[src/rtl/sccb_reg_slave_if.sv]
// SCCB pin bundle between a bus master (or pad model) and the register responder.
// The master side owns both pin levels; the slave only reports its open-drain pull-down.
interface sccb_reg_slave_if;
    logic scl_in;
    logic sda_in;
    logic sda_oe;

    modport master (output scl_in, output sda_in, input sda_oe);
    modport slave  (input scl_in, input sda_in, output sda_oe);
endinterface

[src/rtl/sccb_reg_slave.sv]
// SCCB camera-side responder: 3-phase write / 2-phase read into an 8-bit register file.
//   state     | meaning
//   IDLE      | bus free, waiting for start
//   ID        | shifting in device ID + R/W bit
//   ID_ACK    | driving ACK for our ID
//   SUB       | shifting in subaddress
//   SUB_ACK   | driving ACK for subaddress
//   WDATA     | shifting in write data
//   WDATA_ACK | driving ACK for write data
//   RDATA     | driving read data, MSB first
//   RNACK     | master's NA bit, ignored
//   IGNORE    | not addressed or transfer over; wait for start/stop
module sccb_reg_slave #(
    parameter logic [6:0] DEV_ID = 7'h21,
    parameter int         ADDR_W = 6
) (
    input  logic              clk,
    input  logic              reset,
    sccb_reg_slave_if.slave   sccb,
    output logic              wr_valid,
    output logic [7:0]        wr_addr,
    output logic [7:0]        wr_data,
    input  logic [ADDR_W-1:0] sys_addr,
    output logic [7:0]        sys_rdata,
    output logic              busy
);
    localparam int DEPTH = 1 << ADDR_W;

    typedef enum logic [3:0] {
        IDLE, ID, ID_ACK, SUB, SUB_ACK, WDATA, WDATA_ACK, RDATA, RNACK, IGNORE
    } state_t;

    state_t      state;
    logic        scl_s1, scl_s2, scl_prev;
    logic        sda_s1, sda_s2, sda_prev;
    logic [7:0]  shift;
    logic [7:0]  sub_latched;
    logic [2:0]  bit_cnt;
    logic        byte_full;
    logic        rw;
    logic        sda_oe_q;
    logic [7:0]  regfile [DEPTH];

    logic        scl_rise, scl_fall, sda_rise, sda_fall;
    logic        start_det, stop_det;
    logic        in_range;
    logic [7:0]  rd_byte;

    // Synchronizers reset to 1 so a released bus does not look like an edge.
    always_ff @(posedge clk or posedge reset) begin
        if (reset) begin
            scl_s1   <= 1'b1;
            scl_s2   <= 1'b1;
            scl_prev <= 1'b1;
            sda_s1   <= 1'b1;
            sda_s2   <= 1'b1;
            sda_prev <= 1'b1;
        end else begin
            scl_s1   <= sccb.scl_in;
            scl_s2   <= scl_s1;
            scl_prev <= scl_s2;
            sda_s1   <= sccb.sda_in;
            sda_s2   <= sda_s1;
            sda_prev <= sda_s2;
        end
    end

    assign scl_rise  = scl_s2 & ~scl_prev;
    assign scl_fall  = ~scl_s2 & scl_prev;
    assign sda_rise  = sda_s2 & ~sda_prev;
    assign sda_fall  = ~sda_s2 & sda_prev;
    assign start_det = sda_fall & scl_s2;
    assign stop_det  = sda_rise & scl_s2;

    assign in_range  = (sub_latched >> ADDR_W) == 8'd0;
    assign rd_byte   = in_range ? regfile[sub_latched[ADDR_W-1:0]] : 8'h00;
    assign sys_rdata = regfile[sys_addr];
    assign sccb.sda_oe = sda_oe_q;

    always_ff @(posedge clk or posedge reset) begin
        if (reset) begin
            state       <= IDLE;
            shift       <= 8'h00;
            sub_latched <= 8'h00;
            bit_cnt     <= 3'd0;
            byte_full   <= 1'b0;
            rw          <= 1'b0;
            sda_oe_q    <= 1'b0;
            busy        <= 1'b0;
            wr_valid    <= 1'b0;
            wr_addr     <= 8'h00;
            wr_data     <= 8'h00;
            regfile     <= '{default: 8'h00};
        end else begin
            wr_valid <= 1'b0;
            if (start_det) begin
                state     <= ID;
                bit_cnt   <= 3'd0;
                byte_full <= 1'b0;
                sda_oe_q  <= 1'b0;
                busy      <= 1'b1;
            end else if (stop_det) begin
                state     <= IDLE;
                bit_cnt   <= 3'd0;
                byte_full <= 1'b0;
                sda_oe_q  <= 1'b0;
                busy      <= 1'b0;
            end else begin
                // byte_full marks the 8th rise so the fall right after start is not mistaken for it
                if (scl_rise && (state == ID || state == SUB || state == WDATA || state == RDATA)) begin
                    bit_cnt <= bit_cnt + 3'd1;
                    if (bit_cnt == 3'd7) byte_full <= 1'b1;
                    if (state != RDATA) shift <= {shift[6:0], sda_s2};
                end
                case (state)
                    ID: if (scl_fall && byte_full) begin
                        byte_full <= 1'b0;
                        rw        <= shift[0];
                        if (shift[7:1] == DEV_ID) begin
                            state    <= ID_ACK;
                            sda_oe_q <= 1'b1;
                        end else begin
                            state    <= IGNORE;
                            sda_oe_q <= 1'b0;
                        end
                    end
                    ID_ACK: if (scl_fall) begin
                        bit_cnt <= 3'd0;
                        if (rw) begin
                            state    <= RDATA;
                            shift    <= rd_byte;
                            sda_oe_q <= ~rd_byte[7];
                        end else begin
                            state    <= SUB;
                            sda_oe_q <= 1'b0;
                        end
                    end
                    SUB: if (scl_fall && byte_full) begin
                        byte_full   <= 1'b0;
                        sub_latched <= shift;
                        state       <= SUB_ACK;
                        sda_oe_q    <= 1'b1;
                    end
                    SUB_ACK: if (scl_fall) begin
                        state    <= WDATA;
                        sda_oe_q <= 1'b0;
                    end
                    WDATA: if (scl_fall && byte_full) begin
                        byte_full <= 1'b0;
                        state     <= WDATA_ACK;
                        sda_oe_q  <= 1'b1;
                        if (in_range) begin
                            regfile[sub_latched[ADDR_W-1:0]] <= shift;
                            wr_valid <= 1'b1;
                            wr_addr  <= sub_latched;
                            wr_data  <= shift;
                        end
                    end
                    WDATA_ACK: if (scl_fall) begin
                        state    <= IGNORE;
                        sda_oe_q <= 1'b0;
                    end
                    RDATA: if (scl_fall) begin
                        if (byte_full) begin
                            byte_full <= 1'b0;
                            state     <= RNACK;
                            sda_oe_q  <= 1'b0;
                        end else begin
                            shift    <= {shift[6:0], 1'b0};
                            sda_oe_q <= ~shift[6];
                        end
                    end
                    RNACK:  if (scl_rise) state <= IGNORE;
                    IGNORE: sda_oe_q <= 1'b0;
                    default: ;
                endcase
            end
        end
    end
endmodule
[src/flat_wrapper.sv]
// flat-port wrapper written by rule: the top's interface ports become plain ports
module sccb_reg_slave_flat 
#(
    parameter logic [6:0] DEV_ID = 7'h21,
    parameter int         ADDR_W = 6
)
  (clk, reset, wr_valid, wr_addr, wr_data, sys_addr, sys_rdata, busy, sccb_scl_in, sccb_sda_in, sccb_sda_oe);
  sccb_reg_slave_if sccb_i ();
  input  logic clk;
  input  logic reset;
  output logic wr_valid;
  output logic [7:0] wr_addr;
  output logic [7:0] wr_data;
  input  logic [ADDR_W-1:0] sys_addr;
  output logic [7:0] sys_rdata;
  output logic busy;
  input wire logic [$bits(sccb_i.scl_in)-1:0] sccb_scl_in;
  input wire logic [$bits(sccb_i.sda_in)-1:0] sccb_sda_in;
  output wire logic [$bits(sccb_i.sda_oe)-1:0] sccb_sda_oe;
  assign sccb_i.scl_in = sccb_scl_in;
  assign sccb_i.sda_in = sccb_sda_in;
  assign sccb_sda_oe = sccb_i.sda_oe;
  sccb_reg_slave #(.DEV_ID(DEV_ID), .ADDR_W(ADDR_W)) u_core (.clk(clk), .reset(reset), .sccb(sccb_i), .wr_valid(wr_valid), .wr_addr(wr_addr), .wr_data(wr_data), .sys_addr(sys_addr), .sys_rdata(sys_rdata), .busy(busy));
endmodule
[config.mk]
export PLATFORM = asap7
export DESIGN_NAME = sccb_reg_slave_flat
export DESIGN_NICKNAME = d
export VERILOG_FILES = /design/src/rtl/sccb_reg_slave_if.sv /design/src/rtl/sccb_reg_slave.sv /design/src/flat_wrapper.sv
export SDC_FILE = /design/constraint.sdc
export NUM_CORES = 1
export LEC_CHECK = 0
export ABC_AREA = 1
export ABC_CLOCK_PERIOD_IN_PS = 4910
export BUFFER_PORTS_ARGS = -buffer_cell BUFx2_ASAP7_75t_R
export CORE_UTILIZATION = 45
export CORNER = BC
export DETAILED_ROUTE_END_ITERATION = 7
export SYNTH_ARGS = -nofsm -noshare
export SYNTH_HDL_FRONTEND = slang
export SYNTH_SLANG_ARGS = --single-unit
[constraint.sdc]
# times in ps, capacitances in fF
create_clock -name clk -period 4910 [get_ports clk]
set_clock_uncertainty 5 [all_clocks]
set_input_delay 491 -clock clk [delete_from_list [all_inputs] [get_ports clk]]
set_output_delay 491 -clock clk [all_outputs]
set_load 0.5 [all_outputs]
After elaboration in Yosys (flattened, before gate mapping)
Cells that the tools add are included.
{"block": "word_totals", "input_bits": 10, "mem_bits_rw": 0, "reg_bits": 562, "rom_bits": 0, "n_memories": 0, "output_inout_bits": 27, "elab_cells": 205, "latch_bits": 0}
{"block": "op_classes", "n_eq_ne": 23, "n_reduce_logical": 19, "addsub": 1, "mul": 0, "bitwise_logic": 16, "div": 0, "n_shift": 0, "magnitude_cmp": 3, "muxes": 62}
{"op": "512-bit bitwise mux", "n": 1}
{"op": "8-bit binary-select mux with 6-bit select", "n": 2}
{"op": "8-bit two-way mux", "n": 12}
{"op": "8-bit demux with 6-bit select", "n": 1}
{"op": "4-bit two-way mux", "n": 12}
{"op": "4-bit by 1-bit != test with 1-bit output, second input constant", "n": 8}
{"op": "4-bit case mux with 8 select lines", "n": 1}
{"op": "1-bit two-way mux", "n": 24}
{"op": "3-bit two-way mux", "n": 6}
{"op": "4-bit by 3-bit equality test with 1-bit output, second input constant", "n": 4}
{"op": "8-bit case mux with 2 select lines", "n": 1}
{"op": "7-bit >= comparator, second input constant", "n": 2}
{"op": "6-bit NOT with 7-bit output", "n": 2}
{"op": "4-bit by 2-bit != test with 1-bit output, second input constant", "n": 3}
{"op": "10-bit AND reduction", "n": 1}
{"op": "10-bit nonzero test", "n": 1}
{"op": "4-bit by 2-bit equality test with 1-bit output, second input constant", "n": 2}
{"op": "4-bit equality test, second input constant", "n": 2}
{"op": "8-bit logical NOT", "n": 1}
{"op": "1-bit NOT", "n": 8}
{"op": "4-bit AND reduction", "n": 2}
{"op": "8-bit nonzero test", "n": 1}
{"op": "7-bit by 6-bit equality test with 1-bit output, second input constant", "n": 1}
{"op": "7-bit by 1-bit < comparator with 1-bit output, second input constant", "n": 1}
{"op": "15 further kinds", "n": 25}

Longest topological paths before layout
Gate-level depths: netlist of run 1.
{"block": "logic_depth", "word_depth": 11, "depth_mapped": 13, "mapped_depth_nobuf": 11}

Worst setup path after synthesis of run 1
OpenSTA, ideal clock, no wires.
{"block": "synth_path", "path_type": "input to output", "startpoint": "in sys_addr[0]", "endpoint": "out sys_rdata[7]", "n_path_buf": 3, "path_slack_ps": 3771.4, "arrival_time_ps": 642.6, "cell_stages": 9, "required_time_ps": 4414.0, "cell_sequence": "BUFx2 > BUFx2 > BUFx2 > NOR2x1 > AO21x1 > AO21x1 > OAI21x1 > AND3x1 > OAI21x1"}
{"block": "synth_via", "elab_chain_len": 4}
{"item": "start, declared", "line_no": "flat_wrapper.sv:14", "source": "input logic [ADDR_W-1:0] sys_addr;"}
{"item": "6-bit NOT with 7-bit output (implied by the code)", "line_no": "sccb_reg_slave.sv:77", "source": "assign sys_rdata = regfile[sys_addr];"}
{"item": "8-bit binary-select mux with 6-bit select", "line_no": "sccb_reg_slave.sv:77"}
{"item": "8-bit two-way mux (implied by the code) (2 in a row)", "line_no": "sccb_reg_slave.sv:77"}
{"item": "end, declared", "line_no": "flat_wrapper.sv:15", "source": "output logic [7:0] sys_rdata;"}
No other way between the ends. The select of a mux whose other input is x is not followed.

Worst setup path after layout of run 1
{"block": "layout_path", "startpoint": "in sys_addr[0]", "endpoint": "out sys_rdata[5]"}
The elaborated chain is that of the path after synthesis.

==> results of run 1 <==
-- report_power, final --
part	switching (mW)	internal [mW]
logic	0.0681	0.0229
clock network	0.0669	0.0752
registers	0.00317	0.0983
-- stage by stage --
step,hold slack (ps),worst slack [ps],std cells
CTS,26.7,3436,4813
global placement,26.5,3441,4751
detailed placement,26.6,3437,4751
global route,27.0,3389,4815
floorplan,25.8,2962,4678
finish,26.4,3392,4815
-- metal layers --
metal | vias up | wire [um] | global-route usage, %
M1 | 13800 | - | -
M2 | 22900 | 5840 | 34.2
M3 | 2925 | 7630 | 28.3
M4 | 172 | 1810 | 3.05
M5 | 4 | 247 | 1.78
M6 | 0 | 6 | 0
M7 | - | 0 | 0
-- final cells by class --
cell class	instances	area share, %
Clock buffer	49	2.32
Clock inverter	13	0.190
Inverter	340	2.78
Multi-Input combinational cell	2887	49.3
Sequential cell	562	37.9
Tap cell	318	1.65
Tie cell	562	4.38
Timing Repair Buffer	84	1.40
-- how the worst min path moves through the flow --
stage | start | to
floorplan | u_core.scl_s1 | u_core.scl_s2
global placement | u_core.scl_s1 | u_core.scl_s2
detailed placement | u_core.scl_s1 | u_core.scl_s2
CTS | u_core.scl_s1 | u_core.scl_s2
global route | u_core.scl_s1 | u_core.scl_s2
finish | u_core.sda_s1 | u_core.sda_s2
-- cells in the mapped netlist (all sizes together), types with 7 or more instances --
library cell / number / area, um^2
NAND2: 236 / 22.8
OA21: 150 / 15.3
BUF: 327 / 27.6
AO31: 7 / 1.63
DFFASRHQN: 562 / 213
AND3: 43 / 4.36
NAND3: 22 / 3.53
AOI21: 125 / 14.6
OAI21: 141 / 16.4
AND2: 149 / 13.0
OA211: 9 / 1.05
AOI22: 29 / 4.23
OAI22: 65 / 9.48
AO21: 1141 / 99.9
INV: 340 / 15.5
NOR2: 732 / 65.5
AOI211: 10 / 1.75
OA22: 8 / 1.17
-- logic make-up after synthesis --
kind of cell	count (synthesis)	share of synthesized area (%)
other cells	1	0.00820
buf+inv	667	8.07
compound gates	1693	31.3
flops	562	40.0
simple gates	1194	20.7
-- sequential cells by signal (all words and copies together) (netlist names) --
signal              count
u_core.regfile        512
u_core.shift            8
u_core.sub_latched      8
u_core.wr_addr          8
u_core.wr_data          8
u_core.state            4
u_core.bit_cnt          3
u_core.busy             1
u_core.byte_full        1
u_core.rw               1
u_core.sccb.sda_oe      1
u_core.scl_prev         1
u_core.scl_s1           1
u_core.scl_s2           1
u_core.sda_prev         1
u_core.sda_s1           1
u_core.sda_s2           1
u_core.wr_valid         1
==> impl_metrics.py, run 1 <==
metrics = {
    "min_path": {
        "min_path_cells": 1,
        "min_path_type": "register to register",
    },
    "finish": {
        "final_common_cell": "AO21x1",
        "stdcell_area_um2": 562,
        "area_delta_synth_final_pct": 5.32,
        "n_antenna_cell": 0,
        "fill_cells": 6347,
        "fin_util_pct": 47.7,
        "multi_input_comb_area_um2": 277,
        "layout-drive-gt1-share_pct": 12.6,
        "nNetsFinal": 4481,
        "ff_latch_area_um2": 213,
        "final_cell_mix": "AO21x1, NOR2x1, DFFASRHQNx1, TIEHIx1, INVx1",
    },
    "critical_path": {
        "crit_path_end_kind": "output port",
        "cp_top_family": "buffers and inverters",
        "ff2ff_setup_slack_ps": 4240,
        "worstPathRequired_ps": 4414,
        "cp_slowest_stage_delay_ps": 104,
        "crit_top_cell": "AO21x1",
        "cp_max_fo": 110,
        "slowest_stage": "INVx3",
        "crit_end": "sys_rdata[5]",
        "path_depth": 13,
        "worstSetupPathType": "input port to output port",
        "r2r_start": "u_core.sub_latched[2]",
        "cp-startpoint": "sys_addr[0]",
        "worstReg2RegEnd": "u_core.regfile[350]",
        "cp.arrival_ps": 1022,
        "cp_cell_sequence": "BUFx5 > INVx3 > BUFx3 > BUFx3 > AO21x1 > AO21x1 > NAND2x1 > NAND2x1 > AO21x1 > AOI21x1 > OAI21x1 > OAI21x1 > BUFx2",
        "rr_worst_depth": 8,
        "worst_setup_path_start_kind": "input port",
        "path_buf_inv": 5,
    },
    "die": {
        "core_area_um2": 1180,
        "placementRows": 127,
        "io_pins": 37,
        "die_w_um": 36.4,
        "dieHeight_um": 36.4,
        "initial_utilization_pct": 45.3,
        "die_area_um2": 1330,
    },
    "sta": {
        "tns_ps": 0,
        "rsz0062_at_grt": "no",
        "setup_viol": 0,
        "min_period_over_period_pct": 30.9,
        "relSlewSlack_pct": -9.59,
        "tightest_slew_ps": 351,
        "fmax_mhz": 659,
        "hold_violations": 0,
        "min_period_ps": 1518,
        "drv_slew": 106,
    },
    "placement": {
        "io_buffers": 36,
        "place_hpwl_mm": 9.55,
        "place_congestion": 0.587,
        "placed_cell_area_um2": 547,
    },
    "route": {
        "ant_nets": 0,
        "routed_wl_mm": 15.5,
        "vias": 39800,
        "wire_per_inst_um": 3.23,
        "drt_iter0_drc": 988,
        "drc": 0,
        "dr.pass1.iters": 4,
        "viasPerCell": 8.26,
    },
    "synthesis": {
        "syn_inst": 4117,
        "ys.flop_type": "DFFASRHQNx1",
        "ys_async_sr_fraction_pct": 100,
        "syn_area_per_cell_um2": 0.130,
        "yosys_warnings": 1,
        "synth_area_um2": 533,
        "yosysSeqAreaShare_pct": 40.0,
        "synth.distinct_cells": 40,
        "ys_ff_latch": 562,
    },
    "clock_tree": {
        "cts.clk_slew.worst_paths_ps": 13,
        "insertion_delay_ps": 77,
        "root_buffer": "BUFx8",
        "cts_resized": 0,
        "cts_setup_buffers": 0,
        "cts_htree_levels": 2,
        "cts_hold_buffers": 0,
        "cts_tree": "done",
        "cts.sinks": 562,
        "numCtsBuffers": 34,
        "clock_path_buffers": 3,
    },
    "power": {
        "total_power_mw": 0.335,
        "ir_drop_mv": 0.492,
        "p_per_area_nw_per_um2": 596,
        "p_leak_nw": 289,
    },
    "job": {
        "cap_viol_max_count": 0,
    },
    "grt": {
        "grt_use_total_pct": 13.8,
        "grt_pass1_wl_mm": 21.9,
        "grt_overflow": 0,
        "grt_pass1_vias": 32400,
        "grt_max_degree": 116,
    },
    "status": {
        "violations": "slew limit",
        "outcome": "finished, violations left",
    },
}
No activity file was read; power rests on OpenSTA's default activity.
==> run 2: changes to the inputs <==
--- a/config.mk
+++ b/config.mk
@@ -5,8 +5,8 @@
 export SDC_FILE = /design/constraint.sdc
 export NUM_CORES = 1
 export LEC_CHECK = 0
-export ABC_AREA = 1
-export ABC_CLOCK_PERIOD_IN_PS = 4910
+export ABC_AREA = 0
+export ABC_CLOCK_PERIOD_IN_PS = 1528
 export BUFFER_PORTS_ARGS = -buffer_cell BUFx2_ASAP7_75t_R
 export CORE_UTILIZATION = 45
 export CORNER = BC
==> constraint.sdc (replaced) <==
# times in ps, capacitances in fF
create_clock -name clk -period 1528 [get_ports clk]
set_clock_uncertainty 5 [all_clocks]
set_input_delay 152.8 -clock clk [delete_from_list [all_inputs] [get_ports clk]]
set_output_delay 152.8 -clock clk [all_outputs]
set_load 0.5 [all_outputs]
==> run 2 against run 1 <==
Net effect:
- worst hold slack worse by 5.0 ps
- via count about the same
- first-iteration DRC count up 4.5%
- critical path type unchanged
- the flow still finishes with violations (slew limit)
- clock power rose to 3.2 times the previous value
- total power rose to 2.9 times the previous value
- worst setup slack worse by 2700 ps
- die area down 3.1%
- synthesized cell count down 7.7%
- utilization up 0.12 points
- sequential cell count unchanged
- register-to-register slack worse by 3300 ps
==> impl_metrics.py, run 2 <==
metrics = {
    "synthesis": {
        "ys_async_sr_fraction_pct": 100,
        "ys_ff_latch": 562,
        "yosysSeqAreaShare_pct": 41.3,
        "synth_commonest_cells": "NAND2x1, DFFASRHQNx1, OA21x2, BUFx2, INVx1",
        "yosys_warnings": 1,
        "synth.distinct_cells": 42,
        "syn_area_per_cell_um2": 0.136,
        "yosysTopAreaCell": "DFFASRHQNx1",
        "ys.flop_type": "DFFASRHQNx1",
        "yosysTopAreaCellShare_pct": 41.3,
        "synth_area_um2": 516,
        "synth.area.top_cells": "DFFASRHQNx1, NAND2x1, OA21x2",
        "syn_inst": 3802,
        "yosysMostFrequentCell": "NAND2x1",
    },
    "critical_path": {
        "cp_max_fo": 114,
        "slowest_stage": "BUFx3",
        "cp_slowest_stage_delay_ps": 89,
        "rr_worst_depth": 9,
        "cp_cell_sequence": "BUFx8 > BUFx6f > BUFx6f > BUFx3 > OA211x2 > OR3x1 > AND3x1 > OR3x1 > OA211x2 > AO21x1 > BUFx2",
        "worstPathRequired_ps": 1370,
        "cp.arrival_ps": 671,
        "r2r_start": "u_core.sub_latched[1]",
        "cp-startpoint": "sys_addr[1]",
        "crit_path_end_kind": "output port",
        "ff2ff_setup_slack_ps": 987,
        "worst_setup_path_start_kind": "input port",
        "worstReg2RegEnd": "u_core.shift[2]",
        "crit_end": "sys_rdata[2]",
        "worstSetupPathType": "input port to output port",
    },
    "finish": {
        "regMostFlops": "u_core.regfile",
        "nNetsFinal": 4138,
        "n_antenna_cell": 0,
        "final_cell_mix": "NAND2x1, DFFASRHQNx1, TIEHIx1",
        "final_common_cell": "NAND2x1",
        "fill_cells": 6094,
        "largest_reg_flops": 512,
        "area_delta_synth_final_pct": 5.74,
        "layout-drive-gt1-share_pct": 31.0,
    },
    "clock_tree": {
        "cts_setup_buffers": 0,
        "cts.clk_slew.worst_paths_ps": 17,
        "root_buffer": "BUFx8",
        "cts_hold_buffers": 0,
        "cts_tree": "done",
        "cts_resized": 0,
        "clock_path_buffers": 3,
        "cts.sinks": 562,
        "insertion_delay_ps": 77,
        "cts_htree_levels": 2,
        "numCtsBuffers": 34,
    },
    "grt": {
        "grt_use_total_pct": 14.3,
        "grt_pass1_vias": 32200,
        "grt_pass1_wl_mm": 22.1,
        "grt_overflow": 0,
        "grt_max_degree": 122,
    },
    "sta": {
        "fin_ws_ps": 700,
        "hold_violations": 0,
        "min_period_ps": 828,
        "tns_ps": 0,
        "setup_viol": 0,
        "rsz0062_at_grt": "no",
        "fmax_mhz": 1210,
        "min_period_over_period_pct": 54.2,
        "drv_slew": 83,
        "tightest_slew_ps": 368,
        "hold_ws_ps": 21.4,
        "relSlewSlack_pct": -14.9,
    },
    "route": {
        "viasPerCell": 8.90,
        "dr.pass1.iters": 5,
        "vias": 39800,
        "routed_wl_mm": 15.7,
        "drt_iter0_drc": 1032,
        "wire_per_inst_um": 3.52,
        "drc": 0,
        "ant_nets": 0,
    },
    "power": {
        "ir_drop_mv": 0.890,
        "p_per_area_nw_per_um2": 1790,
        "total_power_mw": 0.975,
        "p_leak_nw": 307,
    },
    "die": {
        "die_w_um": 35.9,
        "dieHeight_um": 35.9,
        "initial_utilization_pct": 45.2,
        "die_area_um2": 1290,
        "placementRows": 125,
        "core_area_um2": 1140,
        "io_pins": 37,
    },
    "placement": {
        "dp_slack_ps": 779,
        "place_hpwl_mm": 9.77,
        "io_buffers": 36,
        "place_congestion": 0.606,
    },
    "job": {
        "cap_viol_max_count": 0,
    },
    "status": {
        "outcome": "finished, violations left",
        "violations": "slew limit",
    },
    "min_path": {
        "min_path_type": "register to register",
    },
}
[run 2: kinds of logic (layout without fill, tap and decap cells)]
kind of cell | after synthesis | in the layout | share of synthesized area [%]
simple gates | 1319 | 1319 | 22.7
compound gates | 1272 | 1272 | 28.4
buf+inv | 647 | 437 | 7.62
flops | 562 | 562 | 41.3
other cells | 1 | 562 | 0.00848
xor+xnor | 1 | 1 | 0.0311
[run 2: layout make-up]
cell class | count | area (um^2) | share of cell area, %
tie | 562 | 24.6 | 4.51
sequential | 562 | 213 | 39.1
tap | 313 | 9.13 | 1.67
timing repair buffer | 82 | 7.57 | 1.39
multi-input combinational | 2592 | 264 | 48.3
inverter | 294 | 13.0 | 2.39
clock inverter | 11 | 1.15 | 0.211
clock buffer | 50 | 13.3 | 2.44
[run 2: routing by layer]
layer / global-route usage [%] / vias to the layer above / wire length [um]
M1: - / 13200 / -
M2: 36.4 / 23100 / 5890
M3: 28.3 / 3257 / 7510
M4: 4.12 / 165 / 2070
M5: 1.54 / 2 / 234
M6: 0 / 0 / 3
M7: 0 / - / 0
[run 2: worst min-delay path by stage]
stage                              from             to  slack, ps  depth (start not counted)
after CTS                 u_core.scl_s1  u_core.scl_s2         21                          1
after floorplan           u_core.scl_s1  u_core.scl_s2         26                          1
after global routing      u_core.sda_s1  u_core.sda_s2         22                          1
after detailed placement  u_core.sda_s1  u_core.sda_s2         26                          1
final                     u_core.sda_s1  u_core.sda_s2         21                          1
after global placement    u_core.scl_s1  u_core.scl_s2         26                          1
[run 2: report_power, final]
group	internal (mW)	leakage, nW	switching, mW
Sequential	0.308	56.0	0.00887
Combinational	0.0557	238	0.141
Clock	0.247	13.8	0.214
Total	0.611	307	0.364
[run 2: critical path, delay by kind of cell]
family	cells	cell delay, ps
and+or+nand+nor	3	57
buffers and inverters	5	205
AOI/OAI and AO/OA	3	101
[run 2: metrics by stage]
stage / instances / area, um^2 / util, %
floorplan: 4363 / 540 / -
global placement: 4404 / 531 / 46.5
detailed placement: 4404 / 531 / 46.5
CTS: 4465 / 545 / 47.8
global route: 4466 / 545 / 47.8
finish: 4466 / 545 / 47.8
==> run 3: changes to the inputs <==
--- a/config.mk
+++ b/config.mk
@@ -6,7 +6,7 @@
 export NUM_CORES = 1
 export LEC_CHECK = 0
 export ABC_AREA = 0
-export ABC_CLOCK_PERIOD_IN_PS = 1528
+export ABC_CLOCK_PERIOD_IN_PS = 861
 export BUFFER_PORTS_ARGS = -buffer_cell BUFx2_ASAP7_75t_R
 export CORE_UTILIZATION = 45
 export CORNER = BC
==> constraint.sdc (replaced) <==
# times in ps, capacitances in fF
create_clock -name clk -period 861 [get_ports clk]
set_clock_uncertainty 5 [all_clocks]
set_input_delay 86.1 -clock clk [delete_from_list [all_inputs] [get_ports clk]]
set_output_delay 86.1 -clock clk [all_outputs]
set_load 0.5 [all_outputs]
==> run 3 against run 2 <==
Net effect:
- the flow still finishes with violations (slew limit)
- critical path depth down 1
- sequential power is 77% higher
- global-route usage is 0.11 points lower
- register-to-register slack lost 640 ps
- cell area is 0.11% higher
- sequential cell count unchanged
- worst setup slack worse by 410 ps
- sequential share of layout area about the same
- die area unchanged
- first-iteration DRC count rose by 10%
- largest power group unchanged
==> impl_metrics.py, run 3 (same netlist as run 2, synthesis figures left out) <==
metrics = {
    "route": {
        "m4WireLength_mm": 2.11,
        "ant_nets": 0,
        "viasPerCell": 8.88,
        "highest_layer": "M5",
        "drc": 0,
        "vias": 39700,
        "drt_iter0_drc": 1137,
        "wire_per_inst_um": 3.49,
        "m2_length_mm": 5.89,
        "m3_length_mm": 7.34,
        "dr.pass1.iters": 5,
        "routed_wl_mm": 15.6,
    },
    "finish": {
        "final_cell_mix": "NAND2x1, DFFASRHQNx1, TIEHIx1",
        "nNetsFinal": 4144,
        "fill_cells": 6102,
        "layout-drive-gt1-share_pct": 31.0,
        "fin_util_pct": 47.9,
        "largest_reg_flops": 512,
        "final_common_cell": "NAND2x1",
        "regMostFlops": "u_core.regfile",
        "area_delta_synth_final_pct": 5.85,
        "n_antenna_cell": 0,
    },
    "die": {
        "core_area_um2": 1140,
        "die_area_um2": 1290,
        "initial_utilization_pct": 45.2,
        "die_w_um": 35.9,
        "placementRows": 125,
        "io_pins": 37,
        "dieHeight_um": 35.9,
    },
    "sta": {
        "min_period_over_period_pct": 66.9,
        "rsz0062_at_grt": "no",
        "hold_violations": 0,
        "min_period_ps": 576,
        "setup_viol": 0,
        "drv_slew": 51,
        "relSlewSlack_pct": -20.3,
        "tns_ps": 0,
        "fmax_mhz": 1740,
        "tightest_slew_ps": 385,
    },
    "power": {
        "p_sw_share_pct": 37.1,
        "pwr-share-seq_pct": 32.3,
        "intPower_mw": 1.09,
        "p_leak_nw": 308,
        "comb_power_share_pct": 20.2,
        "p_per_area_nw_per_um2": 3180,
        "p_switching_mw": 0.645,
        "clkPwrFrac_pct": 47.5,
        "ir_drop_mv": 1.87,
    },
    "clock_tree": {
        "clock_path_buffers": 3,
        "cts_resized": 0,
        "numCtsBuffers": 34,
        "root_buffer": "BUFx8",
        "cts_tree": "done",
        "insertion_delay_ps": 77,
        "cts_htree_levels": 2,
        "cts.clk_slew.worst_paths_ps": 15,
        "cts_setup_buffers": 0,
        "cts.sinks": 562,
        "cts_hold_buffers": 2,
    },
    "status": {
        "violations": "slew limit",
        "outcome": "finished, violations left",
    },
    "job": {
        "cap_viol_max_count": 0,
    },
    "placement": {
        "place_hpwl_mm": 9.77,
        "io_buffers": 36,
        "place_congestion": 0.601,
    },
    "min_path": {
        "hp-start": "sccb_scl_in",
        "min_path_type": "input port to register",
    },
    "critical_path": {
        "path_buf_inv": 4,
        "cp-startpoint": "sys_addr[0]",
        "cp.arrival_ps": 484,
        "r2r_start": "u_core.sub_latched[2]",
        "worstPathRequired_ps": 770,
        "cp_top_family": "buffers and inverters",
        "worstSetupPathType": "input port to output port",
        "cp_cell_sequence": "BUFx2 > INVx2 > BUFx6f > OA211x2 > OR3x1 > AND3x1 > OR3x1 > OA21x2 > AO21x1 > BUFx2",
        "slowest_stage": "BUFx6f",
        "cp_max_fo": 74,
        "crit_path_end_kind": "output port",
        "worst_setup_path_start_kind": "input port",
        "cp_slowest_stage_delay_ps": 66,
    },
    "grt": {
        "grt_pass1_wl_mm": 21.9,
        "grt_max_degree": 125,
        "grt_overflow": 0,
        "grt_use_total_pct": 14.2,
        "grt_pass1_vias": 32000,
    },
}
==> run 3: changes by cell type in the layout (fill, tap and decap cells not counted), sizes merged <==
| cell | before | now |
|---|---|---|
| CKINVDC | 1 | 0 |
| BUF | 132 | 138 |
| INV | 304 | 302 |
==> run 3: final timing paths <==
path / slack [ps] / end / depth (start not counted)
setup reg to reg: 350 / u_core.shift[2] / 9
setup / recovery: 285 / sys_rdata[4] / 10
hold reg to reg: 26 / u_core.sda_s2 / 1
hold / removal: 15 / u_core.scl_s1 / 2
max in group asynchronous: 642 / u_core.regfile[305] / 3
min in group asynchronous: 22 / u_core.regfile[5] / 2
==> run 3: final cells by class <==
type                    count  area, um^2  share of cell area [%]
repair buffers             88        8.30                    1.52
clock buffers              50        13.6                    2.48
flip-flops and latches    562         213                    39.0
clock inverters             8       0.773                   0.142
tie cells                 562        24.6                    4.50
multi-input cells        2592         264                    48.3
well taps                 313        9.13                    1.67
inverters                 294        13.0                    2.39
==> run 3: power by group through the flow <==
stage	clock, mW	sequential [mW]	combinational, mW
final	0.825	0.561	0.351
after global routing	0.855	0.560	0.363
after CTS	0.828	0.561	0.343
after detailed placement	0	0.574	0.343
after global placement	0	0.575	0.343
after floorplan	0	0.567	0.303
==> run 3: metal layers <==
layer	global-route usage, %	vias up
M1	-	13200
M2	36.4	23100
M3	27.8	3273
M4	4.10	171
M5	1.59	0
M6	0	0
M7	0	-
==> run 3: per-stage QoR <==
stage                     setup slack (ps)  cell area (um^2)  cells  hold slack [ps]  total power [mW]
after floorplan                       36.9               540   4363             25.8             0.871
after global placement                 358               531   4407             26.0             0.917
after detailed placement               353               531   4407             26.5             0.918
after CTS                              359               545   4467             8.59              1.73
after global routing                   315               546   4469             9.57              1.78
final                                  285               546   4469             14.8              1.74
